$ cat src/rtl/bus_share_arbiter.sv
// bus_share_arbiter
//
// Round-robin owner selection for a four-way shared tri-state bus. Each
// requester i drives the bus through an output register whose output
// disable is cs[i] (1 = high-Z). A grant holds the bus for at most MaxHold
// Tick-qualified beats. Every grant is followed by one TURN beat with all
// drivers disabled, so two registers never fight over the bus.
//
// Parameters
//   MaxHold : maximum Tick-qualified beats per grant, legal range 1..16
//
// Ports
//   Clock   : system clock, rising edge
//   Reset   : asynchronous, active-high; returns everything to IDLE
//   Tick    : clock enable; state, pointer and counter move only when 1
//   req     : level request per requester
//   abort   : ends the current grant on the next Tick edge (DRIVE only)
//   cs      : per-register output disable, 1 = high-Z
//   gnt     : one-hot grant, always the complement of cs
//   owner   : index of the current or just-released grantee, 0 in IDLE
//   busy    : 1 while in DRIVE or TURN
//
// All outputs come straight from flops, so nothing combinational from req,
// abort or Tick reaches cs or gnt.

`timescale 1ns/1ps

module bus_share_arbiter #(
    parameter int MaxHold = 4
) (
    input  logic       Clock,
    input  logic       Reset,
    input  logic       Tick,
    input  logic [3:0] req,
    input  logic       abort,
    output logic [3:0] cs,
    output logic [3:0] gnt,
    output logic [1:0] owner,
    output logic       busy
);

    typedef enum logic [1:0] {
        IDLE  = 2'd0,
        DRIVE = 2'd1,
        TURN  = 2'd2
    } state_t;

    // Beat count at which a grant must end; the counter starts at 0 on entry.
    localparam logic [3:0] LastBeat = 4'(MaxHold - 1);

    state_t     state;
    state_t     state_nxt;
    logic [1:0] ptr;
    logic [1:0] ptr_nxt;
    logic [3:0] cnt;
    logic [3:0] cnt_nxt;
    logic [1:0] owner_nxt;
    logic [3:0] cs_nxt;
    logic [3:0] gnt_nxt;
    logic       busy_nxt;
    logic [1:0] winner;
    logic [3:0] winner_oh;
    logic       drive_done;

    // First set request bit scanning p, p+1, ... modulo 4. Only consulted
    // when at least one bit is set, so the fall-through value is irrelevant.
    function automatic logic [1:0] pick_winner(input logic [3:0] r,
                                               input logic [1:0] p);
        logic [1:0] w;
        logic [1:0] idx;
        logic       found;
        w     = p;
        found = 1'b0;
        for (int k = 0; k < 4; k++) begin
            idx = p + 2'(k);
            if (!found && r[idx]) begin
                w     = idx;
                found = 1'b1;
            end
        end
        return w;
    endfunction

    function automatic logic [3:0] one_hot(input logic [1:0] i);
        return 4'b0001 << i;
    endfunction

    assign winner     = pick_winner(req, ptr);
    assign winner_oh  = one_hot(winner);
    assign drive_done = !req[owner] || (cnt == LastBeat) || abort;

    // Next-state and next-output logic. Without Tick everything holds.
    always_comb begin
        state_nxt = state;
        ptr_nxt   = ptr;
        cnt_nxt   = cnt;
        owner_nxt = owner;
        cs_nxt    = cs;
        gnt_nxt   = gnt;
        busy_nxt  = busy;

        if (Tick) begin
            case (state)
                IDLE: begin
                    if (|req) begin
                        state_nxt = DRIVE;
                        owner_nxt = winner;
                        gnt_nxt   = winner_oh;
                        cs_nxt    = ~winner_oh;
                        cnt_nxt   = 4'd0;
                        busy_nxt  = 1'b1;
                    end
                end

                DRIVE: begin
                    if (drive_done) begin
                        // Release the bus; the pointer moves past the
                        // released owner so it only wins again when alone.
                        state_nxt = TURN;
                        cs_nxt    = 4'b1111;
                        gnt_nxt   = 4'b0000;
                        ptr_nxt   = owner + 2'd1;
                        cnt_nxt   = 4'd0;
                    end else begin
                        cnt_nxt = cnt + 4'd1;
                    end
                end

                TURN: begin
                    // ptr was updated on entry to TURN, so winner already
                    // reflects the rotated priority.
                    if (|req) begin
                        state_nxt = DRIVE;
                        owner_nxt = winner;
                        gnt_nxt   = winner_oh;
                        cs_nxt    = ~winner_oh;
                        cnt_nxt   = 4'd0;
                        busy_nxt  = 1'b1;
                    end else begin
                        state_nxt = IDLE;
                        owner_nxt = 2'd0;
                        busy_nxt  = 1'b0;
                    end
                end

                default: begin
                    state_nxt = IDLE;
                    ptr_nxt   = 2'd0;
                    cnt_nxt   = 4'd0;
                    owner_nxt = 2'd0;
                    cs_nxt    = 4'b1111;
                    gnt_nxt   = 4'b0000;
                    busy_nxt  = 1'b0;
                end
            endcase
        end
    end

    always_ff @(posedge Clock or posedge Reset) begin
        if (Reset) begin
            state <= IDLE;
            ptr   <= 2'd0;
            cnt   <= 4'd0;
            owner <= 2'd0;
            cs    <= 4'b1111;
            gnt   <= 4'b0000;
            busy  <= 1'b0;
        end else begin
            state <= state_nxt;
            ptr   <= ptr_nxt;
            cnt   <= cnt_nxt;
            owner <= owner_nxt;
            cs    <= cs_nxt;
            gnt   <= gnt_nxt;
            busy  <= busy_nxt;
        end
    end

endmodule
$ cat config.mk
export PLATFORM = ihp-sg13g2
export DESIGN_NAME = bus_share_arbiter
export DESIGN_NICKNAME = d
export VERILOG_FILES = /design/src/rtl/bus_share_arbiter.sv
export SDC_FILE = /design/constraint.sdc
export NUM_CORES = 1
export LEC_CHECK = 0
export BUFFER_PORTS_ARGS = -buffer_cell sg13g2_buf_2
export CAP_MARGIN = 30
export CORE_AREA = 30 30 93 96
export CTS_BUF_LIST = sg13g2_buf_8
export CTS_CLUSTER_DIAMETER = 30
export CTS_CLUSTER_SIZE = 8
export DETAILED_ROUTE_END_ITERATION = 10
export DIE_AREA = 0 0 123 126
export PLACE_DENSITY = 0.68
export SYNTH_ARGS = -nofsm -noshare
export SYNTH_HDL_FRONTEND = slang
export SYNTH_SLANG_ARGS = --single-unit
$ cat constraint.sdc
create_clock -name Clock -period 2.49 [get_ports Clock]
set_input_delay 0.498 -clock Clock [delete_from_list [all_inputs] [get_ports Clock]]
set_output_delay 0.498 -clock Clock [all_outputs]
set_load 0.05 [all_outputs]
# After elaboration in Yosys (flattened, before gate mapping)
# Index checks and enable logic that the tools add are counted.
[totals] regBits=19 inputBits=8 word_cells=81
[classes] n_addsub=5 n_lt_le_gt_ge=5 eq_ne=6 n_shift=1 mux=37 bitwise_logic=3 reduce_logical=17
[ops] op="two-way mux 4 bit" count=6
[ops] op="one-hot mux 4 bit (2 select lines)" count=3
[ops] op="two-way mux 2 bit" count=8
[ops] op="< comparator 2 x 3 -> 1 bit (second input constant)" count=5
[ops] op="one-hot mux 2 bit (3 select lines)" count=2
[ops] op="AND reduction 3 bit" count=4
[ops] op="two-way mux 1 bit" count=11
[ops] op="binary-select mux 1 bit (select 2 bit)" count=5
[ops] op="adder 2 x 1 -> 2 bit (second input constant)" count=2
[ops] op="adder 2 bit (second input constant)" count=2
[ops] op="adder 4 x 1 -> 4 bit (second input constant)" count=1
[ops] op="equality test 4 x 2 -> 1 bit (second input constant)" count=1
[ops] op="zero test 1 bit" count=4
[ops] op="!= test 2 bit (second input constant)" count=2
[ops] op="NOT 4 bit" count=1
[ops] op="one-hot mux 2 bit (2 select lines)" count=1
[ops] op="OR reduction 4 bit" count=1
[ops] op="left shift 1 x 2 -> 4 bit (first input constant)" count=1
[ops] op="logical AND 1 bit" count=3
[ops] op="one-hot mux 1 bit (3 select lines)" count=1
[ops] op="equality test 2 x 1 -> 1 bit (second input constant)" count=1
[ops] op="equality test 2 bit (second input constant)" count=1
[ops] op="zero test 2 bit" count=1
[ops] op="logical OR 1 bit" count=2
[ops] op="4 further kinds" count=5

# Longest topological paths before layout
# Gate-level depths: netlist of run 1.
[depth] ltp_word=16 ltp_mapped=8 mapped_depth_nobuf=5

# Least setup slack after synthesis of run 1
# Ideal clock, no wire load.
[synth_timing] kind="input -> register" start="input req[3]" end="register ptr[1]" setup_time_ps=119 t_arrival_ps=1263 path_slack_ps=1109 path_stages=7 path_cell_list="buf_8 > mux4_1 > nand3_1 > buf_4 > or2_1 > nand3_1 > mux2_1"
[synth_between] elab_chain_cells=7
[synth_rtl] item="start: declaration" line="34" source="input logic [3:0] req,"
[synth_rtl] item="binary-select mux 1 bit (select 2 bit)" line="90" source="assign drive_done = !req[owner] || (cnt == LastBeat) || abort;"
[synth_rtl] item="two-way mux 1 bit (implied by the code)" line="90"
[synth_rtl] item="zero test 1 bit" line="90"
[synth_rtl] item="logical OR 1 bit (2 in series)" line="90"
[synth_rtl] item="!= test 2 bit (no source line)"
[synth_rtl] item="AND reduction 3 bit (no source line)"
[synth_rtl] item="end signal: assignment" line="170" source="ptr <= ptr_nxt;"
[synth_rtl] item="end: declaration" line="53" source="logic [1:0] ptr;"
# Every way passes these cells. The select of a mux whose other input is x is not followed.
# A chain may end at the register's enable or synchronous reset.

# Worst setup path in the final report of run 1
[layout_timing] start="input req[2]" end="register gnt[2]"
[layout_between] elab_chain_cells=15 elab_cells_between_ends=32 classes_between="eq/ne (2); shift (1); mux (18); reduce/logical (11)"
[layout_rtl] item="binary-select mux 1 bit (select 2 bit)" line="76" source="if (!found && r[idx]) begin"
[layout_rtl] item="two-way mux 1 bit (implied by the code)" line="76"
[layout_rtl] item="two-way mux 1 bit" line="76"
[layout_rtl] item="zero test 1 bit" line="76"
[layout_rtl] item="logical AND 1 bit" line="76"
[layout_rtl] item="two-way mux 1 bit" line="76"
[layout_rtl] item="zero test 1 bit" line="76"
[layout_rtl] item="logical AND 1 bit" line="76"
[layout_rtl] item="two-way mux 1 bit" line="76"
[layout_rtl] item="zero test 1 bit" line="76"
[layout_rtl] item="logical AND 1 bit" line="76"
[layout_rtl] item="two-way mux 2 bit" line="76"
[layout_rtl] item="left shift 1 x 2 -> 4 bit" line="85" source="return 4'b0001 << i;"
[layout_rtl] item="two-way mux 4 bit" line="105, 132"
[layout_rtl] item="one-hot mux 4 bit (2 select lines)" line="103" source="case (state)"
[layout_rtl] item="end signal: assignment" line="174" source="gnt <= gnt_nxt;"
[layout_rtl] item="end: declaration" line="37" source="output logic [3:0] gnt,"
# Parallel ways exist; a longest one is shown, timed or not. The select of a mux whose other input is x is not followed.

==> results of run 1 <==
## routing by layer
| metal | vias to the layer above | routed length, um | GRT usage |
|---|---|---|---|
| Metal5 | - | 0 | 0 |
| Metal4 | 0 | 80 | 0 |
| Metal3 | 22 | 1390 | 0.0464 |
| Metal2 | 361 | 1840 | 0.0819 |
| Metal1 | 445 | - | - |
## Yosys cell counts, drive strengths merged
master	number
a21o	4
a21oi	4
a221oi	1
a22oi	1
buf	3
dfrbpq	19
inv	10
mux2	2
mux4	1
nand2	17
nand2b	2
nand3	7
nand3b	1
nor2	5
nor2b	4
nor3	5
nor4	1
o21ai	18
or2	3
or4	1
xnor2	1
## power breakdown
group          internal (mW)  switching [mW]
combinational          0.115           0.214
clock                  0.149          0.0782
sequential             0.553          0.0591
total                  0.816           0.351
## area by class of cell
class / instances / area (sq um) / share of cell area
sequential: 19 / 931 / 0.454
multi-input combinational: 78 / 757 / 0.369
timing repair buffer: 21 / 185 / 0.0903
clock buffer: 5 / 118 / 0.0575
inverter: 10 / 54.4 / 0.0265
clock inverter: 1 / 5.44 / 0.00265
## flip-flops by register name, indices dropped and copies added (netlist names)
register	flops
busy	1
gnt	4
cs	4
ptr	2
cnt	4
state	2
owner	2
## placed cells by master (no fill, tap or decap)
cell	n
a22oi_1	1
a21oi_1	4
nand2_1	17
nor2_1	5
nor3_1	5
dfrbpq_1	19
inv_1	11
nor4_1	1
o21ai_1	18
mux4_1	1
buf_1	3
xnor2_1	1
or2_1	2
buf_8	5
a21o_1	4
a221oi_1	1
nand3b_1	1
nor2b_1	4
or2_2	1
buf_2	18
nand3_1	7
mux2_1	2
or4_2	1
nand2b_1	2
## cells by family after synthesis
logic type / Yosys count / synth area share
buffers and inverters: 13 / 0.0558
DFF: 19 / 0.521
xor gates and xnor gates: 1 / 0.00812
AOI/OAI and AO/OA: 28 / 0.154
and+or+nand+nor: 46 / 0.219
muxes: 3 / 0.0416
## per-stage QoR
step                cells   util  hold WS (ps)  worst slack, ps
CTS                   134  0.511           285              955
floorplan             110      -           263             1110
global placement      128  0.481           275              870
detailed placement    128  0.481           279              815
global route          134  0.511           310              808
finish                134  0.511           283              932
## critical path, delay by kind of cell
kind	cells	cell delay (ps)
AOI/OAI and AO/OA	2	460
and+or+nand+nor	2	350
muxes	1	170
buffers and inverters	1	90
## path summary, 6_finish.rpt
| check | end |
|---|---|
| setup / recovery | gnt[2]$_DFFE_PP0P_ |
| hold / removal | cs[2]$_DFFE_PP1P_ |
| setup reg to reg | gnt[2]$_DFFE_PP0P_ |
| hold reg to reg | cs[2]$_DFFE_PP1P_ |
| max in group asynchronous | gnt[2]$_DFFE_PP0P_ |
| min in group asynchronous | cs[3]$_DFFE_PP1P_ |
==> impl_metrics.csv, run 1 <==
group,metric,value,unit
clock_tree,holdBufCountCts,0,
min_path,whs_path_depth,2,
setup_path,ff2ff_path_depth,5,
setup_path,slowest_delay,400,ps
place,port-buffer-count,18,
power_and_ir_drop,power_density,570,mW/mm^2
global_routing,grt_pass1_wl,5300,um
floorplanning,die_w,123,um
power_and_ir_drop,irDropWorstVdd,1.63,mV
floorplanning,tap_cells,0,
final_layout,final_area,0.00205,sq mm
power_and_ir_drop,p_total,1.17,mW
global_routing,grt_max_degree,9,
synth,synth_area_leaders,"dfrbpq_1 52%, o21ai_1 9.1%, nand2_1 6.9%",
floorplanning,core_area,0.00401,sq mm
setup_path,reg2reg_slack,1090,ps
setup_path,crit_arrival,1560,ps
clock_tree,cts_setup_buffers,0,
setup_path,cp_max_fo,8,
clock_tree,root_buffer,"buf_8",
route,drc,0,
synth,postSynthAreaPerCell,16.2,sq um
synth,synth_top_area_frac,0.521,
route,ant_nets,0,
clock_tree,cts_buffers,5,
min_path,min_from,"cs[2]$_DFFE_PP1P_",
setup_path,slowest_stage,"o21ai_1",
timing,fmax,0.642,GHz
setup_path,worst_path_most_repeated_cell,"o21ai_1",
clock_tree,cts.sinks,19,
place,place_area,0.00193,sq mm
clock_tree,htree_levels,2,
place,place_hpwl,2700,um
synth,syn_nets,118,
status,status,"finished, final reports clean",
clock_tree,cts_tree,"done",
final_layout,n_antenna_cell,0,
flow_run,maxCapViolations,0,
setup_path,worstPathRequired,2490,ps
clock_tree,post_cts_resize_count,0,
route,vias,828,
route,drtPass1Iterations,4,
setup_path,critical_path_class,"in2reg",
final_layout,drive_gt1_frac,0.187,
timing,drv_fanout,0,
global_routing,overflow,0,
final_layout,fill_cells,222,
route,vias_per_cell,6.18,
timing,fin_crit_sh,0.626,
min_path,hp-class,"reg2reg",
setup_path,critPathLaunch,"req[2]",
clock_tree,clk_pin_slew,30,ps
setup_path,cp-end-kind,"flop",
power_and_ir_drop,leakagePower,135,nW
timing,final_hold_viol_count,0,
synth,yosysTopAreaCell,"dfrbpq_1",
floorplanning,placementRows,17,
floorplanning,die_h,126,um
timing,rsz0062_at_grt,"false",
final_layout,syn_to_final_growth,14.7,%
setup_path,startpoint_type,"primary input",
setup_path,crit_chain,"buf_2 -> mux4_1 -> nand3_1 -> o21ai_1 -> nand2_1 -> o21ai_1",
global_routing,antenna_found_initial,0,
route,drtIter0Drc,50,
timing,drv_slew,0,
timing,tightest_slew,371,ps
setup_path,r2r-start,"owner[0]$_DFFE_PP0P_",
global_routing,grt_util_all_layers,0.0309,
timing,fin_crit,1560,ps
synth,ys_ff_latch,19,
synth,syn_inst,110,
route,wire_per_inst,24.7,um
route,routed_wirelength,3310,um
floorplanning,io_pins,19,
synth,ys_types,24,
final_layout,final_net_count,143,
place,place_congestion,0.502,
timing,slew_headroom,0.852,
timing,setup_viol,0,
synth,mappedNetlistArea,0.00179,sq mm
clock_tree,worstSkewPairLatency,140,ps
timing,setup_tns,0,ps
synth,ys_warn_count,1,
global_routing,grt_pass1_vias,828,
floorplanning,start_util,0.446,
clock_tree,clockBufferDepth,2,
timing,fin_worst_skew,3.75,ps
synth,yosysSeqAreaShare,0.521,
floorplanning,dieArea,0.0155,sq mm
No activity file was read; power rests on OpenSTA's default activity.
==> run 2, diff against run 1 <==
==> constraint.sdc (replaced) <==
create_clock -name Clock -period 1.6 [get_ports Clock]
set_input_delay 0.32 -clock Clock [delete_from_list [all_inputs] [get_ports Clock]]
set_output_delay 0.32 -clock Clock [all_outputs]
set_load 0.05 [all_outputs]
==> impl_metrics.csv, run 2 (same netlist as run 1, synthesis figures left out) <==
group,metric,value,unit
global_routing,antenna_found_initial,0,
route,vias,807,
clock_tree,clk_pin_slew,20,ps
setup_path,worst_path_most_repeated_cell,"nand3_1",
route,routedLengthmetal2,1980,um
clock_tree,clockBufferDepth,2,
power_and_ir_drop,p_total,1.81,mW
final_layout,n_antenna_cell,0,
flow_run,maxCapViolations,0,
route,drc,0,
setup_path,slowest_stage,"dfrbpq_1",
route,routed-wl-metal4,47,um
route,ant_nets,0,
floorplanning,placementRows,17,
place,port-buffer-count,18,
clock_tree,holdBufCountCts,0,
floorplanning,core_area,0.00401,sq mm
final_layout,layout_commonest_cell,"dfrbpq_1",
final_layout,final_net_count,144,
timing,fin_worst_skew,1.56,ps
route,wl_metal3,1320,um
timing,slew_headroom,0.844,
power_and_ir_drop,power_density,881,mW/mm^2
final_layout,top_regs,"cnt x4, cs x4, gnt x4",
timing,fmax,0.781,GHz
setup_path,cp-end-kind,"flop",
clock_tree,root_buffer,"buf_8",
global_routing,overflow,0,
timing,fin_crit_sh,0.800,
floorplanning,die_w,123,um
floorplanning,die_h,126,um
route,vias_per_cell,5.98,
clock_tree,cts_tree,"done",
global_routing,grt_max_degree,9,
final_layout,final_cell_mix,"19 x dfrbpq_1, 18 x o21ai_1, 18 x buf_2",
power_and_ir_drop,pwr-share-clk,0.194,
clock_tree,cts.sinks,19,
floorplanning,io_pins,19,
timing,final_hold_viol_count,0,
clock_tree,post_cts_resize_count,0,
global_routing,grtUsagemetal3,0.0446,
final_layout,syn_to_final_growth,15.1,%
power_and_ir_drop,leakagePower,133,nW
power_and_ir_drop,p_sw_frac,0.298,
route,drtIter0Drc,80,
clock_tree,cts_setup_buffers,0,
power_and_ir_drop,power_frac_comb,0.283,
setup_path,cp_max_fo,6,
global_routing,grt.busiest_layer,"Metal2",
floorplanning,start_util,0.446,
final_layout,post-route-util,0.513,
global_routing,gr-usage-metal4,0,
route,wire_per_inst,24.8,um
setup_path,critPathBufInv,1,
timing,fin_crit,1280,ps
setup_path,cp_top_family,"multiplexers",
route,drtPass1Iterations,4,
status,status,"finished, final reports clean",
timing,drv_slew,0,
clock_tree,htree_levels,2,
place,place_congestion,0.495,
setup_path,worstPathRequired,1620,ps
timing,setup_tns,0,ps
min_path,hp-class,"reg2reg",
floorplanning,tap_cells,0,
setup_path,slowest_delay,260,ps
setup_path,critical_path_class,"reg2reg",
timing,holdWs,281,ps
power_and_ir_drop,irDropWorstVdd,6.21,mV
setup_path,startpoint_type,"flop",
final_layout,fill_cells,230,
clock_tree,worstSkewPairLatency,140,ps
global_routing,grt_pass1_vias,779,
setup_path,crit_arrival,1300,ps
timing,drv_fanout,0,
global_routing,grtUsagemetal2,0.0852,
final_layout,fin_cells,135,
power_and_ir_drop,pwr-share-seq,0.523,
timing,tightest_slew,391,ps
final_layout,multi_input_area,757,sq um
final_layout,seqCellArea,931,sq um
global_routing,grt_pass1_wl,5160,um
place,place_hpwl,2680,um
final_layout,drive_gt1_frac,0.185,
setup_path,crit_chain,"mux4_1 -> nand3_1 -> buf_1 -> or2_1 -> nand3_1 -> mux2_1",
timing,setup_viol,0,
clock_tree,cts_buffers,5,
power_and_ir_drop,p_switching,541,uW
power_and_ir_drop,internal_power,1.27,mW
place,placed_cells,129,
global_routing,grt_util_all_layers,0.0311,
route,routed_wirelength,3350,um
floorplanning,dieArea,0.0155,sq mm
timing,rsz0062_at_grt,"false",
## run 2: per-layer routing
layer	up-vias	share of wire
Metal1	446	-
Metal2	348	0.59
Metal3	13	0.39
Metal4	0	0.014
Metal5	-	0
## run 2: path summary, 6_finish.rpt
check / startpoint / endpoint / slack (ps) / cells after the start
hold / removal: gnt[2]$_DFFE_PP0P_ / gnt[2]$_DFFE_PP0P_ / 280 / 2
min in group asynchronous: Reset / gnt[3]$_DFFE_PP0P_ / 510 / 2
hold reg to reg: gnt[2]$_DFFE_PP0P_ / gnt[2]$_DFFE_PP0P_ / 280 / 2
setup / recovery: owner[0]$_DFFE_PP0P_ / ptr[0]$_DFFE_PP0P_ / 320 / 6
max in group asynchronous: Reset / cs[2]$_DFFE_PP1P_ / 800 / 3
setup reg to reg: owner[0]$_DFFE_PP0P_ / ptr[0]$_DFFE_PP0P_ / 320 / 6
## run 2: area by class of cell
type                       instances  share of cell area
clock inverter                     1             0.00265
inverter                          10              0.0265
multi-input combinational         78               0.368
timing repair buffer              22              0.0935
clock buffer                       5              0.0573
sequential                        19               0.452
## run 2: stage by stage
| step | setup slack [ps] | area (sq um) |
|---|---|---|
| 2_1_floorplan | 319 | 1790 |
| 6_report | 320 | 2060 |
| 3_5_place_dp | 224 | 1930 |
| 5_1_grt | 246 | 2060 |
| 3_3_place_gp | 256 | 1930 |
| 4_1_cts | 320 | 2060 |
## run 2: power groups by stage
| stage | Sequential, mW | Combinational, mW | Clock (mW) |
|---|---|---|---|
| 6_report | 0.949 | 0.513 | 0.352 |
| 5_1_grt | 0.962 | 0.558 | 0.379 |
| 4_1_cts | 0.950 | 0.521 | 0.360 |
| 3_5_place_dp | 0.957 | 0.518 | 0 |
| 3_3_place_gp | 0.951 | 0.510 | 0 |
| 2_1_floorplan | 1.04 | 0.283 | 0 |
## run 2: worst min-delay path: cells and delay by family (launching register included)
kind	cells	cell delay (ps)
DFF	1	170
and+or+nand+nor	1	30
AOI/OAI and AO/OA	1	40
==> run 3, diff against run 2 <==
==> config.mk (replaced) <==
export PLATFORM = ihp-sg13g2
export DESIGN_NAME = bus_share_arbiter
export DESIGN_NICKNAME = d
export VERILOG_FILES = /design/src/rtl/bus_share_arbiter.sv
export SDC_FILE = /design/constraint.sdc
export NUM_CORES = 1
export LEC_CHECK = 0
export ABC_AREA = 1
export BUFFER_PORTS_ARGS = -buffer_cell sg13g2_buf_2
export CAP_MARGIN = 30
export CORE_MARGIN = 30
export CORE_UTILIZATION = 53
export CTS_BUF_LIST = sg13g2_buf_8
export CTS_CLUSTER_DIAMETER = 30
export CTS_CLUSTER_SIZE = 8
export DETAILED_ROUTE_END_ITERATION = 10
export PLACE_DENSITY = 0.79
export SYNTH_ARGS = -nofsm -noshare
export SYNTH_HDL_FRONTEND = slang
export SYNTH_SLANG_ARGS = --single-unit
==> constraint.sdc (replaced) <==
create_clock -name Clock -period 1.1 [get_ports Clock]
set_input_delay 0.22 -clock Clock [delete_from_list [all_inputs] [get_ports Clock]]
set_output_delay 0.22 -clock Clock [all_outputs]
set_load 0.05 [all_outputs]
==> impl_metrics.csv, run 3 <==
group,metric,value,unit
clock_tree,cts_tree,"done",
synth,yosysSeqAreaShare,0.426,
global_routing,antenna_found_initial,0,
route,ant_nets,0,
global_routing,grt_util_all_layers,0.0386,
floorplanning,io_pins,19,
final_layout,n_antenna_cell,0,
route,drtPass1Iterations,4,
synth,synth_top_area_frac,0.426,
timing,drv_slew,0,
route,vias_per_cell,5.59,
synth,ys_warn_count,1,
final_layout,syn_to_final_growth,28.5,%
setup_path,worstPathRequired,1120,ps
final_layout,drive_gt1_frac,0.333,
place,port-buffer-count,18,
synth,yosysTopAreaCell,"dfrbpq_1",
floorplanning,core_area,0.00386,sq mm
final_layout,fin_cells,222,
synth,syn_inst,160,
setup_path,slowest_stage,"dfrbpq_2",
synth,syn_nets,168,
floorplanning,start_util,0.565,
synth,ys_ff_latch,19,
route,top_layer_used,"Metal4",
power_and_ir_drop,power_density,1380,mW/mm^2
clock_tree,clk_pin_slew,30,ps
power_and_ir_drop,p_total,3.87,mW
timing,fin_ws,-135,ps
floorplanning,die_w,124,um
synth,ys_types,19,
global_routing,grt_max_degree,9,
status,violations,"setup timing",
timing,drv_fanout,0,
final_layout,fill_cells,177,
power_and_ir_drop,leakagePower,88.2,nW
clock_tree,worstSkewPairLatency,140,ps
place,place_congestion,0.503,
status,status,"complete, but fails checks",
synth,yosysMostFrequentCell,"nand2_1",
route,drtIter0Drc,80,
setup_path,critical_path_class,"reg2reg",
timing,slew_headroom,0.929,
floorplanning,die_h,124,um
setup_path,cp-end-kind,"flop",
synth,synth_flop_cell,"dfrbpq_1",
final_layout,layout_commonest_cell,"nand2_1",
route,routedLengthmetal2,2680,um
route,vias,1242,
clock_tree,cts.sinks,19,
clock_tree,root_buffer,"buf_8",
floorplanning,placementRows,16,
timing,fmax,0.810,GHz
min_path,hp-class,"reg2reg",
clock_tree,clockBufferDepth,2,
setup_path,slowest_delay,210,ps
synth,yosys-top-cells-count,"51 x nand2_1, 19 x dfrbpq_1, 15 x nand3_1",
synth,synth_area_leaders,"dfrbpq_1 43%, nand2_1 17%, nand2_2 7.0%",
clock_tree,htree_levels,2,
timing,fin_crit,1230,ps
global_routing,grt_pass1_wl,6860,um
setup_path,startpoint_type,"flop",
final_layout,final_cell_mix,"42 x nand2_1, 29 x buf_1, 23 x nand2_2, 23 x buf_2, 16 x inv_1",
setup_path,crit_chain,"buf_8 -> xor2_1 -> nand2_1 -> nand2_2 -> nand3_1 -> nand3_1 -> nand3_1 -> nand2_2 -> nand2_2 -> nand2_1",
route,drc,0,
final_layout,final_net_count,229,
place,place_hpwl,3330,um
synth,mappedNetlistArea,0.00218,sq mm
global_routing,overflow,0,
clock_tree,holdBufCountCts,0,
route,wl_metal3,1710,um
route,wire_per_inst,20.4,um
place,placed_cells,202,
place,place_area,0.00248,sq mm
timing,rsz0062_at_grt,"true",
timing,fin_worst_skew,1.85,ps
floorplanning,tap_cells,0,
setup_path,cp_max_fo,4,
clock_tree,cts_buffers,5,
timing,final_hold_viol_count,0,
setup_path,crit_arrival,1260,ps
final_layout,final_area,0.00281,sq mm
route,routed_wirelength,4530,um
final_layout,top_regs,"cnt x4, cs x4, gnt x4",
timing,fin_crit_sh,1.12,
global_routing,grt_pass1_vias,1151,
timing,setup_viol,13,
timing,tightest_slew,179,ps
route,routed-wl-metal4,137,um
floorplanning,dieArea,0.0154,sq mm
synth,postSynthAreaPerCell,13.6,sq um
flow_run,maxCapViolations,0,
power_and_ir_drop,irDropWorstVdd,22.9,mV
-- run 3: changes by cell type after synthesis, moves of 4 or more --
cell | before | now
inv_1 | 10 | 14
nand2_1 | 17 | 51
nand2_2 | 0 | 14
nand3_1 | 7 | 15
nor2_1 | 5 | 11
nor2_2 | 0 | 5
o21ai_1 | 18 | 6
-- run 3: layout make-up --
cell class                      instances  area [sq um]  area share
Inverter                               17           111      0.0395
Clock inverter                          3          16.3     0.00582
Sequential cell                        19           940       0.335
Multi-Input combinational cell        122          1120       0.398
Clock buffer                            5           118      0.0420
Timing Repair Buffer                   56           504       0.180
-- run 3: worst paths after layout --
| kind | startpoint | endpoint | slack [ps] | depth (start not counted) |
|---|---|---|---|---|
| worst max-delay path | ptr[0]$_DFFE_PP0P_ | gnt[3]$_DFFE_PP0P_ | -130 | 10 |
| worst min-delay path | cnt[3]$_DFFE_PP0P_ | cnt[3]$_DFFE_PP0P_ | 290 | 1 |
| worst max register to register | ptr[0]$_DFFE_PP0P_ | gnt[3]$_DFFE_PP0P_ | -130 | 10 |
| worst min register to register | cnt[3]$_DFFE_PP0P_ | cnt[3]$_DFFE_PP0P_ | 290 | 1 |
| max in group asynchronous | Reset | cs[2]$_DFFE_PP1P_ | 500 | 3 |
| min in group asynchronous | Reset | owner[1]$_DFFE_PP0P_ | 400 | 2 |
-- run 3: what timing repair did --
action                     4_1_cts  5_1_grt
gates resized for setup         10       13
pin swaps                        7        9
setup endpoints to repair       14       16
hold endpoints to repair         0        0
setup buffers                    4        8
-- run 3: worst max-delay path, delay by kind of cell, from the launching register on --
| family | cells | cell delay [ps] |
|---|---|---|
| xor+xnor | 1 | 130 |
| buf+inv | 1 | 90 |
| simple gates | 8 | 680 |
| flops | 1 | 210 |
-- run 3: stage by stage --
stage / utilization / hold slack [ps] / setup WS (ps) / setup TNS [ps]
finish: 0.727 / 293 / -135 / -1110
global placement: 0.642 / 275 / -89.7 / -762
global route: 0.727 / 303 / -242 / -2330
CTS: 0.697 / 289 / -62.0 / -464
floorplan: - / 262 / 5.20 / 0
detailed placement: 0.642 / 283 / -118 / -1170
-- run 3: power by group --
part | switching [mW] | total (mW) | internal (mW)
Clock | 0.186 | 0.529 | 0.343
Sequential | 0.137 | 1.44 | 1.30
Combinational | 1.16 | 1.90 | 0.738
Total | 1.49 | 3.87 | 2.38
-- run 3: kinds of logic after synthesis --
logic type | Yosys count | synth area share
flip-flops | 19 | 0.426
AO/OA/AOI/OAI | 13 | 0.0574
AND/OR/NAND/NOR | 106 | 0.408
buffers and inverters | 19 | 0.0881
XOR/XNOR | 3 | 0.0200
-- run 3: per-layer routing --
layer | vias up | global-route usage
Metal3 | 35 | 0.0543
Metal2 | 561 | 0.106
Metal4 | 0 | 0
Metal1 | 646 | -
Metal5 | - | 0
